==> config.mk <==
export PLATFORM = asap7
export DESIGN_NAME = control_unit_v2
export DESIGN_NICKNAME = d
export VERILOG_FILES = /design/src/rtl/cu_pkg.sv /design/src/rtl/cu_pc.sv /design/src/rtl/control_unit_v2.sv
export SDC_FILE = /design/constraint.sdc
export NUM_CORES = 1
export LEC_CHECK = 0
export ABC_CLOCK_PERIOD_IN_PS = 420
export BUFFER_PORTS_ARGS = -buffer_cell BUFx4_ASAP7_75t_R
export CAP_MARGIN = 20
export CORE_MARGIN = 1.5
export CORE_UTILIZATION = 30
export CORNER = BC
export DETAILED_ROUTE_END_ITERATION = 10
export PLACE_DENSITY = 0.54
export SYNTH_ARGS = -nofsm -noshare
export SYNTH_HDL_FRONTEND = slang
export SYNTH_SLANG_ARGS = --single-unit
==> constraint.sdc <==
# times in ps, capacitances in fF
create_clock -name Clk -period 420 [get_ports Clk]
set_clock_uncertainty 15 [all_clocks]
set_input_delay 42 -clock Clk [delete_from_list [all_inputs] [get_ports Clk]]
set_output_delay 42 -clock Clk [all_outputs]
set_load 5 [all_outputs]
==> src/rtl/cu_pkg.sv <==
// Shared types and constants for the control_unit_v2 controller.
package cu_pkg;

    // Controller states; encodings are visible on State_Out/Next_State.
    typedef enum logic [3:0] {
        INIT   = 4'd0,
        FETCH  = 4'd1,
        DECODE = 4'd2,
        NOOP   = 4'd3,
        LOAD_A = 4'd4,
        LOAD_B = 4'd5,
        STORE  = 4'd6,
        ADD    = 4'd7,
        SUB    = 4'd8,
        HALT   = 4'd9,
        JMP    = 4'd10,
        BRZ    = 4'd11
    } state_t;

    // Opcodes carried in the top nibble of the instruction register.
    localparam logic [3:0] OP_NOOP  = 4'd0;
    localparam logic [3:0] OP_STORE = 4'd1;
    localparam logic [3:0] OP_LOAD  = 4'd2;
    localparam logic [3:0] OP_ADD   = 4'd3;
    localparam logic [3:0] OP_SUB   = 4'd4;
    localparam logic [3:0] OP_HALT  = 4'd5;
    localparam logic [3:0] OP_JMP   = 4'd6;
    localparam logic [3:0] OP_BRZ   = 4'd7;

    // ALU operation selects.
    localparam int unsigned ALU_PASS = 0;
    localparam int unsigned ALU_ADD  = 1;
    localparam int unsigned ALU_SUB  = 2;

endpackage

==> src/rtl/cu_pc.sv <==
// Program counter: synchronous clear, parallel load and increment.
// Priority is Clr > Ld > Up; arithmetic wraps modulo 2^PCW.
module cu_pc #(
    parameter int PCW = 7
) (
    input  logic           Clk,
    input  logic           Clr,
    input  logic           Up,
    input  logic           Ld,
    input  logic [PCW-1:0] Ld_Val,
    output logic [PCW-1:0] PC
);

    // PC register update in priority order.
    always_ff @(posedge Clk) begin
        if (Clr)
            PC <= '0;
        else if (Ld)
            PC <= Ld_Val;
        else if (Up)
            PC <= PC + PCW'(1);
    end

endmodule

==> src/rtl/control_unit_v2.sv <==
// Fetch/decode/execute controller for the 16-bit processor.
// Optional feature macro: CU_BRANCH_EN adds JMP/BRZ and the PC-load path;
// without it opcodes 6/7 execute as NOOP and Zero_Flag is ignored.
module control_unit_v2
    import cu_pkg::*;
#(
    parameter int IW  = 16,
    parameter int PCW = 7,
    parameter int DAW = 8,
    parameter int RAW = 4,
    parameter int ASW = 3
) (
    input  logic           Clk,
    input  logic           Reset,
    input  logic [IW-1:0]  Instr_In,
    input  logic           Zero_Flag,
    output logic [PCW-1:0] PC_Out,
    output logic [IW-1:0]  IR_Out,
    output logic [DAW-1:0] D_Addr,
    output logic           D_Wr,
    output logic           RF_s,
    output logic [RAW-1:0] RF_W_Addr,
    output logic [RAW-1:0] RF_Ra_Addr,
    output logic [RAW-1:0] RF_Rb_Addr,
    output logic           RF_W_en,
    output logic [ASW-1:0] ALU_s0,
    output logic [3:0]     State_Out,
    output logic [3:0]     Next_State,
    output logic           Halted
);

    state_t         state;
    state_t         next_state;
    logic [IW-1:0]  ir;
    logic [3:0]     opcode;
    logic           pc_up;
    logic           pc_ld;
    logic [PCW-1:0] pc_ld_val;

    assign opcode     = ir[IW-1:IW-4];
    assign IR_Out     = ir;
    assign State_Out  = state;
    assign Next_State = next_state;

`ifdef CU_BRANCH_EN
    assign pc_ld_val = ir[PCW-1:0];
`else
    logic unused_zero_flag;
    assign unused_zero_flag = Zero_Flag;
    assign pc_ld_val = '0;
`endif

    cu_pc #(.PCW(PCW)) u_pc (
        .Clk    (Clk),
        .Clr    (Reset),
        .Up     (pc_up),
        .Ld     (pc_ld),
        .Ld_Val (pc_ld_val),
        .PC     (PC_Out)
    );

    // State register with synchronous reset to INIT.
    always_ff @(posedge Clk) begin
        if (Reset)
            state <= INIT;
        else
            state <= next_state;
    end

    // Instruction register: captures memory read data during FETCH.
    always_ff @(posedge Clk) begin
        if (Reset)
            ir <= '0;
        else if (state == FETCH)
            ir <= Instr_In;
    end

    // Next-state and datapath-control decode of state plus IR.
    always_comb begin
        next_state = state;
        pc_up      = 1'b0;
        pc_ld      = 1'b0;
        D_Addr     = '0;
        D_Wr       = 1'b0;
        RF_s       = 1'b0;
        RF_W_Addr  = '0;
        RF_Ra_Addr = '0;
        RF_Rb_Addr = '0;
        RF_W_en    = 1'b0;
        ALU_s0     = ASW'(ALU_PASS);
        Halted     = 1'b0;

        case (state)
            INIT: next_state = FETCH;
            FETCH: begin
                pc_up      = 1'b1;
                next_state = DECODE;
            end
            DECODE: begin
                case (opcode)
                    OP_STORE: next_state = STORE;
                    OP_LOAD:  next_state = LOAD_A;
                    OP_ADD:   next_state = ADD;
                    OP_SUB:   next_state = SUB;
                    OP_HALT:  next_state = HALT;
`ifdef CU_BRANCH_EN
                    OP_JMP:   next_state = JMP;
                    OP_BRZ:   next_state = BRZ;
`endif
                    default:  next_state = NOOP;
                endcase
            end
            NOOP: next_state = FETCH;
            STORE: begin
                D_Addr     = ir[DAW+3:4];
                RF_Ra_Addr = RAW'(ir[3:0]);
                D_Wr       = 1'b1;
                next_state = FETCH;
            end
            LOAD_A: begin
                D_Addr     = ir[DAW+3:4];
                RF_s       = 1'b1;
                RF_W_Addr  = RAW'(ir[3:0]);
                next_state = LOAD_B;
            end
            LOAD_B: begin
                D_Addr     = ir[DAW+3:4];
                RF_s       = 1'b1;
                RF_W_Addr  = RAW'(ir[3:0]);
                RF_W_en    = 1'b1;
                next_state = FETCH;
            end
            ADD, SUB: begin
                RF_Ra_Addr = RAW'(ir[11:8]);
                RF_Rb_Addr = RAW'(ir[7:4]);
                RF_W_Addr  = RAW'(ir[3:0]);
                RF_W_en    = 1'b1;
                ALU_s0     = (state == ADD) ? ASW'(ALU_ADD) : ASW'(ALU_SUB);
                next_state = FETCH;
            end
            HALT: begin
                Halted     = 1'b1;
                next_state = HALT;
            end
`ifdef CU_BRANCH_EN
            JMP: begin
                pc_ld      = 1'b1;
                next_state = INIT;
            end
            BRZ: begin
                if (Zero_Flag) begin
                    pc_ld      = 1'b1;
                    next_state = INIT;
                end else begin
                    next_state = FETCH;
                end
            end
`endif
            default: next_state = INIT;
        endcase

        // Reset is synchronous, so the trace shows INIT as the true next state.
        if (Reset)
            next_state = INIT;
    end

endmodule

Word-level counts from Yosys, hierarchy flattened
Index checks and enable logic that the tools add are counted.

word-level totals
  bits in registers = 27
  input port bits = 19
  output and inout port bits = 58
  logic and storage cells = 39

cells by class
  add/sub/neg operators = 1
  equal/unequal tests = 14
  muxes and demuxes = 14
  reduce and logical (&&, ||, !) cells = 7

operators by type and width
  operator               count
  $pmux W4 S5            2
  $eq A4 B3 Y1 const B   6
  $eq A4 B2 Y1 const B   4
  $mux W4                3
  $eq A4 B1 Y1 const B   2
  $eq A4 B4 Y1 const B   2
  $mux W8                1
  $pmux W4 S2            1
  $add A7 B1 Y7 const B  1
  $reduce_or A3 Y1       2
  $reduce_or A6 Y1       1
  $mux W1                5
  $logic_not A4 Y1       1
  $mux W2                2
  $reduce_or A2 Y1       2
  $reduce_or A4 Y1       1

Logic depth before layout (Yosys ltp)
Gate-level depths: netlist of the first run.

  word-level depth = 4
  depth in mapped cells = 6
  mapped depth without buffers = 4

Cells and area by module
A second synthesis of the first run with hierarchy kept.

unflattened totals
  cells, all modules = 196
  area, all modules = 23.226 um2

by module, submodules not included
  module           instances  cells each  area an instance (um2)  seq. area each (um2)
  control_unit_v2  1          145         17.277                  5.832
  cu_pc            1          51          5.949                   2.041

Least setup slack after synthesis of the first run
OpenSTA, ideal clock, no wires.

  kind = register to output
  from = reg state[2] (netlist: State_Out[2])
  to = out Next_State[1]
  data arrival time = 167.0 ps
  path slack = 196.0 ps
  stages on the path, launching flop included = 6
  path buffers = 1
  path through = DFFHQNx1 NAND2x1 OR3x1 BUFx6f OA211x2 AOI211x1

on the way
  word-level cells in the longest chain between the ends = 4
  elaborated cells between the ends (all ways) = 13

ends and longest elaborated chain
  item                                        RTL line                RTL
  start, declared                             control_unit_v2.sv:32   state_t state;
  start signal, assigned                      control_unit_v2.sv:67   state <= next_state;
  $eq A4 B3 Y1, or another cell as far along  control_unit_v2.sv:93   case (state)
  $reduce_or A6 Y1 (no source line)           --
  $pmux W4 S5 *                               control_unit_v2.sv:93
  $mux W4 *                                   control_unit_v2.sv:163  if (Reset)
  end, declared                               control_unit_v2.sv:28   output logic [3:0] Next_State,

Every way passes the cells marked *; elsewhere a longest branch is shown, timed or not.

Worst setup path in the final report of the first run
  from = reg state[3] (netlist: State_Out[3])
  to = out Next_State[1]

Same word-level chain as after synthesis.

==> results of run 1 <==
## sequential cells by signal, indices dropped and copies added (netlist names)
signal and count:
u_pc.PC 7, State_Out 4, IR_Out 16
## worst register-to-register path, stage by stage (launching register included)
cell and delay, ps:
DFFHQNx1 63, INVx4 13, OR3x1 56, BUFx3 48
NAND2x1 17, OA211x2 21
## layout by cell type (no fill, tap or decap), drive strengths merged
| master | n |
|---|---|
| NOR2 | 16 |
| OR2 | 1 |
| OA211 | 19 |
| AND2 | 8 |
| AND4 | 4 |
| OA21 | 4 |
| AO21 | 4 |
| DFFHQN | 27 |
| BUF | 80 |
| XOR2 | 1 |
| INV | 32 |
| NOR3 | 1 |
| AOI211 | 2 |
| OR3 | 4 |
| AO32 | 1 |
| OAI21 | 2 |
| TIELO | 1 |
| XNOR2 | 2 |
| OAI22 | 4 |
| AND3 | 7 |
| NAND2 | 22 |
| OR4 | 3 |
| OR5 | 2 |
## final timing paths
check                from             to  slack, ps
max reg2reg  State_Out[3]      IR_Out[8]        180
max          State_Out[3]  Next_State[1]        102
min                 Reset   State_Out[1]         10
min reg2reg    u_pc.PC[6]     u_pc.PC[6]         34
## synth_stat cells
master | n | area share [%]
INVx4 | 1 | 0.41
TIELOx1 | 1 | 0.21
NOR2x1 | 16 | 6.6
BUFx2 | 8 | 2.7
AND2x2 | 8 | 3.3
AO21x1 | 4 | 1.6
NAND2x1 | 22 | 9.1
DFFHQNx1 | 27 | 37
BUFx6f | 2 | 1.4
OAI22x1 | 4 | 2.7
OA211x2 | 19 | 10
AND3x1 | 7 | 2.9
AOI211x1 | 2 | 1.6
NOR3x1 | 1 | 0.75
INVx1 | 30 | 6.2
OR5x1 | 2 | 1.1
BUFx3 | 1 | 0.41
OR4x1 | 3 | 1.4
OR2x2 | 1 | 0.41
XNOR2x2 | 2 | 1.5
OAI21x1 | 2 | 1.1
AO32x1 | 1 | 0.55
OR3x1 | 4 | 1.6
XOR2x2 | 1 | 0.75
INVx2 | 1 | 0.27
OA21x2 | 4 | 1.9
AND4x1 | 4 | 1.9
## logic make-up after synthesis
logic type                count (synthesis)  share of synthesized area [%]
buffers and inverters                    43                           11.4
xor gates and xnor gates                  3                           2.26
AOI/OAI and AO/OA                        36                           20.0
DFF                                      27                           37.0
and+or+nand+nor                          68                           29.1
other                                     1                          0.206
## cell type report
cell class	instances	share of cell area [%]
sequential	27	26.2
tie	1	0.146
tap	60	5.82
inverter	32	4.85
multi-input combinational	107	36.3
timing repair buffer	76	25.7
clock buffer	4	0.970
## per-layer routing
metal	GRT usage (%)	up-vias	share of wire [%]
M7	0	-	0
M4	3.47	46	11
M6	0	0	0
M5	2.22	0	7.3
M3	8.43	114	41
M2	10.3	849	40
M1	-	721	-
## stage by stage
step                      power, µW  cells
after detailed placement        308    302
after CTS                       348    307
final                           345    307
after global placement          308    302
after global routing            358    307
after floorplan                 265    178
## power by group through the flow
| stage | registers [µW] | logic, µW | clock network (µW) |
|---|---|---|---|
| 3_3_place_gp | 155 | 153 | 0 |
| 2_1_floorplan | 150 | 115 | 0 |
| 5_1_grt | 153 | 159 | 46.2 |
| 3_5_place_dp | 155 | 153 | 0 |
| 6_report | 150 | 152 | 42.0 |
| 4_1_cts | 151 | 154 | 43.3 |
## repair_timing
| item | in CTS | in global routing |
|---|---|---|
| resized for setup | 0 | 0 |
| hold buffers | 1 | 0 |
| endpoints found under the hold margin | 1 | 0 |
==> reports/qor.yml, run 1 <==
placement:
  io_buffers: 74
  dpl_cell_area_um2: 29.7
  dp_hpwl_um: 433
  pre_cts_slack_ps: 146
  gp_congestion: 0.535
synthesis:
  synth_area_um2: 21.3
  syn_avg_cell_area_um2: 0.119
  synth_cell_type_count: 27
  synth_cells: 178
  syn_nets: 197
  ys_seq_area_share_pct: 37.0
  synth_warnings: 1
  ys_seq_elements: 27
detailed_routing:
  wl_per_cell_um: 1.74
  num_vias: 1730
  postRouteAntennaNets: 0
  wl_m4_um: 59
  routed_via_density: 5.64
  first_iter_violations: 28
  wl_m2_um: 213
  wirelength_um: 534
  route.m3.wl_um: 221
  drc: 0
  firstDrtPassIters: 4
cells_and_area:
  utilization_pct: 44.3
  antenna_cells: 0
  design_area_um2: 30.0
  area_growth_pct: 41.4
  drive_above_1_share_pct: 47.4
  num-fill-cells: 372
  multi_input_area_um2: 10.9
  regArea_um2: 7.87
  nNetsFinal: 267
worst_hold_path:
  min_path_cells: 3
  hold_class: "primary input to register"
job:
  maxCapViolCount: 0
worst_setup_path:
  crit_path_max_incr_delay_ps: 63
  crit_path_cell_trace: "INVx4, OR3x1, OA211x2, AOI211x1, BUFx4"
  critPathLaunchType: "register"
  cp-end-kind: "output port"
  crit_type: "register to output port"
  worst-path-buf-inv: 2
  crit_required_ps: 363
  slowest_stage: "DFFHQNx1"
  worst-r2r-cell-count: 5
  critical_path.top_delay_family: "compound AO/OA/AOI/OAI gates"
  path_depth: 5
  cp_max_fo: 16
  crit_arrival_ps: 261
timing:
  period_minus_slack_ps: 318
  relSlewSlack_pct: 60.1
  rsz0062_at_grt: "no"
  fin_setup_tns_ps: 0
  fmax_mhz: 3140
  hold_viol_final: 0
  hold_ws_ps: 9.94
  setup_viol: 0
  drv_slew: 0
  fin_ws_ps: 102
  tightestPinTransition_ps: 128
  finalCritPeriodShare_pct: 75.7
die:
  rows: 30
  initial_core_util_pct: 31.4
  fp.dieH_um: 11.4
  die_w_um: 11.4
  dieArea_um2: 130
  core_area_um2: 67.8
  ios: 77
pwr:
  p_switching_uw: 133
  intPower_uw: 211
  pwr-share-seq_pct: 43.6
  power.share.clock_pct: 12.2
  power.density_mw_per_mm2: 11500
  swShare_pct: 38.7
  p_comb_share_pct: 44.2
  ir_drop_uv: 2560
  p_leak_uw: 0.0189
cts:
  cts-buffers-inserted: 3
  clk_path_buf_depth: 2
  cts-root-buf: "BUFx2"
  cts_tree: "done"
  clk_latency_ps: 37
  htreeDepth: 1
  cts_setup_buffers: 0
  clkTransAtPathRegs_ps: 32
  clock_sinks: 27
grt:
  grt_max_degree: 30
  grt_pass1_vias: 1585
  gr-total-overflow: 0
  grt_pass1_wl_um: 840
  grt_use_total_pct: 4.93
status:
  status: "finished clean"
Note: power is estimated with default switching activity, not from simulation.
==> run 2, diff against run 1 <==
--- a/config.mk
+++ b/config.mk
@@ -5,14 +5,14 @@
 export SDC_FILE = /design/constraint.sdc
 export NUM_CORES = 1
 export LEC_CHECK = 0
-export ABC_CLOCK_PERIOD_IN_PS = 420
+export ABC_CLOCK_PERIOD_IN_PS = 290
 export BUFFER_PORTS_ARGS = -buffer_cell BUFx4_ASAP7_75t_R
 export CAP_MARGIN = 20
 export CORE_MARGIN = 1.5
 export CORE_UTILIZATION = 30
 export CORNER = BC
 export DETAILED_ROUTE_END_ITERATION = 10
-export PLACE_DENSITY = 0.54
+export PLACE_DENSITY = 0.56
 export SYNTH_ARGS = -nofsm -noshare
 export SYNTH_HDL_FRONTEND = slang
 export SYNTH_SLANG_ARGS = --single-unit
==> constraint.sdc (replaced) <==
# times in ps, capacitances in fF
create_clock -name Clk -period 290 [get_ports Clk]
set_clock_uncertainty 15 [all_clocks]
set_input_delay 29 -clock Clk [delete_from_list [all_inputs] [get_ports Clk]]
set_output_delay 29 -clock Clk [all_outputs]
set_load 5 [all_outputs]
==> run 2 against run 1 <==
Sequential cell count is the same. Non-clock buffer count rose by 18. Design area increased by 5.1%. Hold slack worse by 3.0 ps. First-iteration DRC count shrank 11%. Sequential power increased by 45%. Final cell count rose by 5.9%. Largest cell class unchanged. Register-to-register slack lost 86 ps. Critical endpoint unchanged. Sequential share of layout area fell by 1.3 points.
==> reports/qor.yml, run 2 (synthesized netlist as in run 1, its figures left out) <==
timing:
  drv_slew: 0
  relSlewSlack_pct: 77.8
  hold_viol_final: 0
  finalCritPeriodShare_pct: 90.1
  rsz0062_at_grt: "no"
  fin_setup_tns_ps: 0
  period_minus_slack_ps: 261
  fmax_mhz: 3830
  tightestPinTransition_ps: 71.1
  setup_viol: 0
  fin_ws_ps: 28.6
detailed_routing:
  first_iter_violations: 25
  wirelength_um: 556
  num_vias: 1807
  wl_per_cell_um: 1.71
  routed_via_density: 5.56
  firstDrtPassIters: 3
  drc: 0
  postRouteAntennaNets: 0
grt:
  grt_use_total_pct: 5.23
  gr-total-overflow: 0
  grt_pass1_wl_um: 906
  grt_max_degree: 39
  grt_pass1_vias: 1800
worst_setup_path:
  cp_max_fo: 38
  crit_path_start: "State_Out[1]"
  reg2reg_from: "State_Out[3]"
  crit_required_ps: 246
  crit_arrival_ps: 217
  critPathLaunchType: "register"
  crit_type: "register to output port"
  cp-end-kind: "output port"
worst_hold_path:
  min-delay-start: "Reset"
  hold_class: "primary input to register"
placement:
  gp_congestion: 0.524
  io_buffers: 74
  pre_cts_slack_ps: 74.7
  dp.cells: 303
  dp_hpwl_um: 442
job:
  maxCapViolCount: 0
cts:
  clk_path_buf_depth: 2
  clkTransAtPathRegs_ps: 34
  htreeDepth: 1
  cts-root-buf: "BUFx2"
  post_cts_resized: 0
  cts-buffers-inserted: 3
  cts_tree: "done"
  cts_setup_buffers: 0
  clock_sinks: 27
  clk_latency_ps: 38
cells_and_area:
  instances_no_fill: 325
  antenna_cells: 0
  drive_above_1_share_pct: 50.9
  utilization_pct: 46.6
  area_growth_pct: 48.6
  largest_reg_flops: 16
  layout_common_cells: "74 x BUFx4, 30 x INVx1, 27 x DFFHQNx1, 22 x NAND2x1, 21 x BUFx2"
  mostFrequentLayoutCell: "BUFx4"
  nNetsFinal: 285
die:
  ios: 77
  initial_core_util_pct: 31.4
  rows: 30
  fp.dieH_um: 11.4
  dieArea_um2: 130
  die_w_um: 11.4
  core_area_um2: 67.8
status:
  status: "finished clean"
pwr:
  ir_drop_uv: 4700
  p_leak_uw: 0.0200
  power.density_mw_per_mm2: 16700
[run 2: cell types whose count changed in the layout (fill, tap and decap cells not counted), sizes merged]
cell,change
BUF,+18
[run 2: metal layers]
layer / track usage (%) / vias to the layer above / routed length, µm
M2: 11.0 / 892 / 228
M3: 9.55 / 114 / 237
M1: - / 757 / -
M7: 0 / - / 0
M4: 2.75 / 44 / 51
M5: 2.37 / 0 / 39
M6: 0 / 0 / 0
[run 2: area by class of cell]
cell class              instances  area (µm²)
clock buffers                   4       0.452
repair buffers                 94        9.10
well taps                      60        1.75
flip-flops and latches         27        7.87
multi-input cells             107        10.9
tie cells                       1      0.0437
fillers                       379        36.2
inverters                      32        1.46
[run 2: metrics by stage]
stage / hold WS (ps) / power [µW] / cell area [µm²]
2_1_floorplan: 9.26 / 383 / 21.3
3_3_place_gp: 27.5 / 447 / 29.8
3_5_place_dp: 27.8 / 447 / 29.8
4_1_cts: 6.11 / 532 / 31.6
5_1_grt: 6.38 / 547 / 31.6
6_report: 6.96 / 527 / 31.6
[run 2: final timing paths]
check | end | slack (ps) | cells past startpoint
max | Next_State[1] | 29 | 5
max reg2reg | IR_Out[9] | 94 | 5
min | State_Out[1] | 7 | 4
min reg2reg | u_pc.PC[6] | 35 | 2
[run 2: power breakdown]
part / leakage (µW) / switching, µW / internal, µW
Combinational: 0.0153 / 115 / 112
Clock: 0.000359 / 44.3 / 37.8
Sequential: 0.00438 / 37.8 / 180
Total: 0.0200 / 197 / 330
[run 2: worst max-delay path, cell delays in order, from the launching register on]
cell and delay (ps):
DFFHQNx1 54, NAND2x1 25, OR3x1 20, BUFx6f 25, AOI211x1 21, BUFx4 27
[run 2: repair_timing]
item,CTS,global route
hold buffers,18,0
endpoints found under the hold margin,17,0
endpoints found under the setup margin,0,0
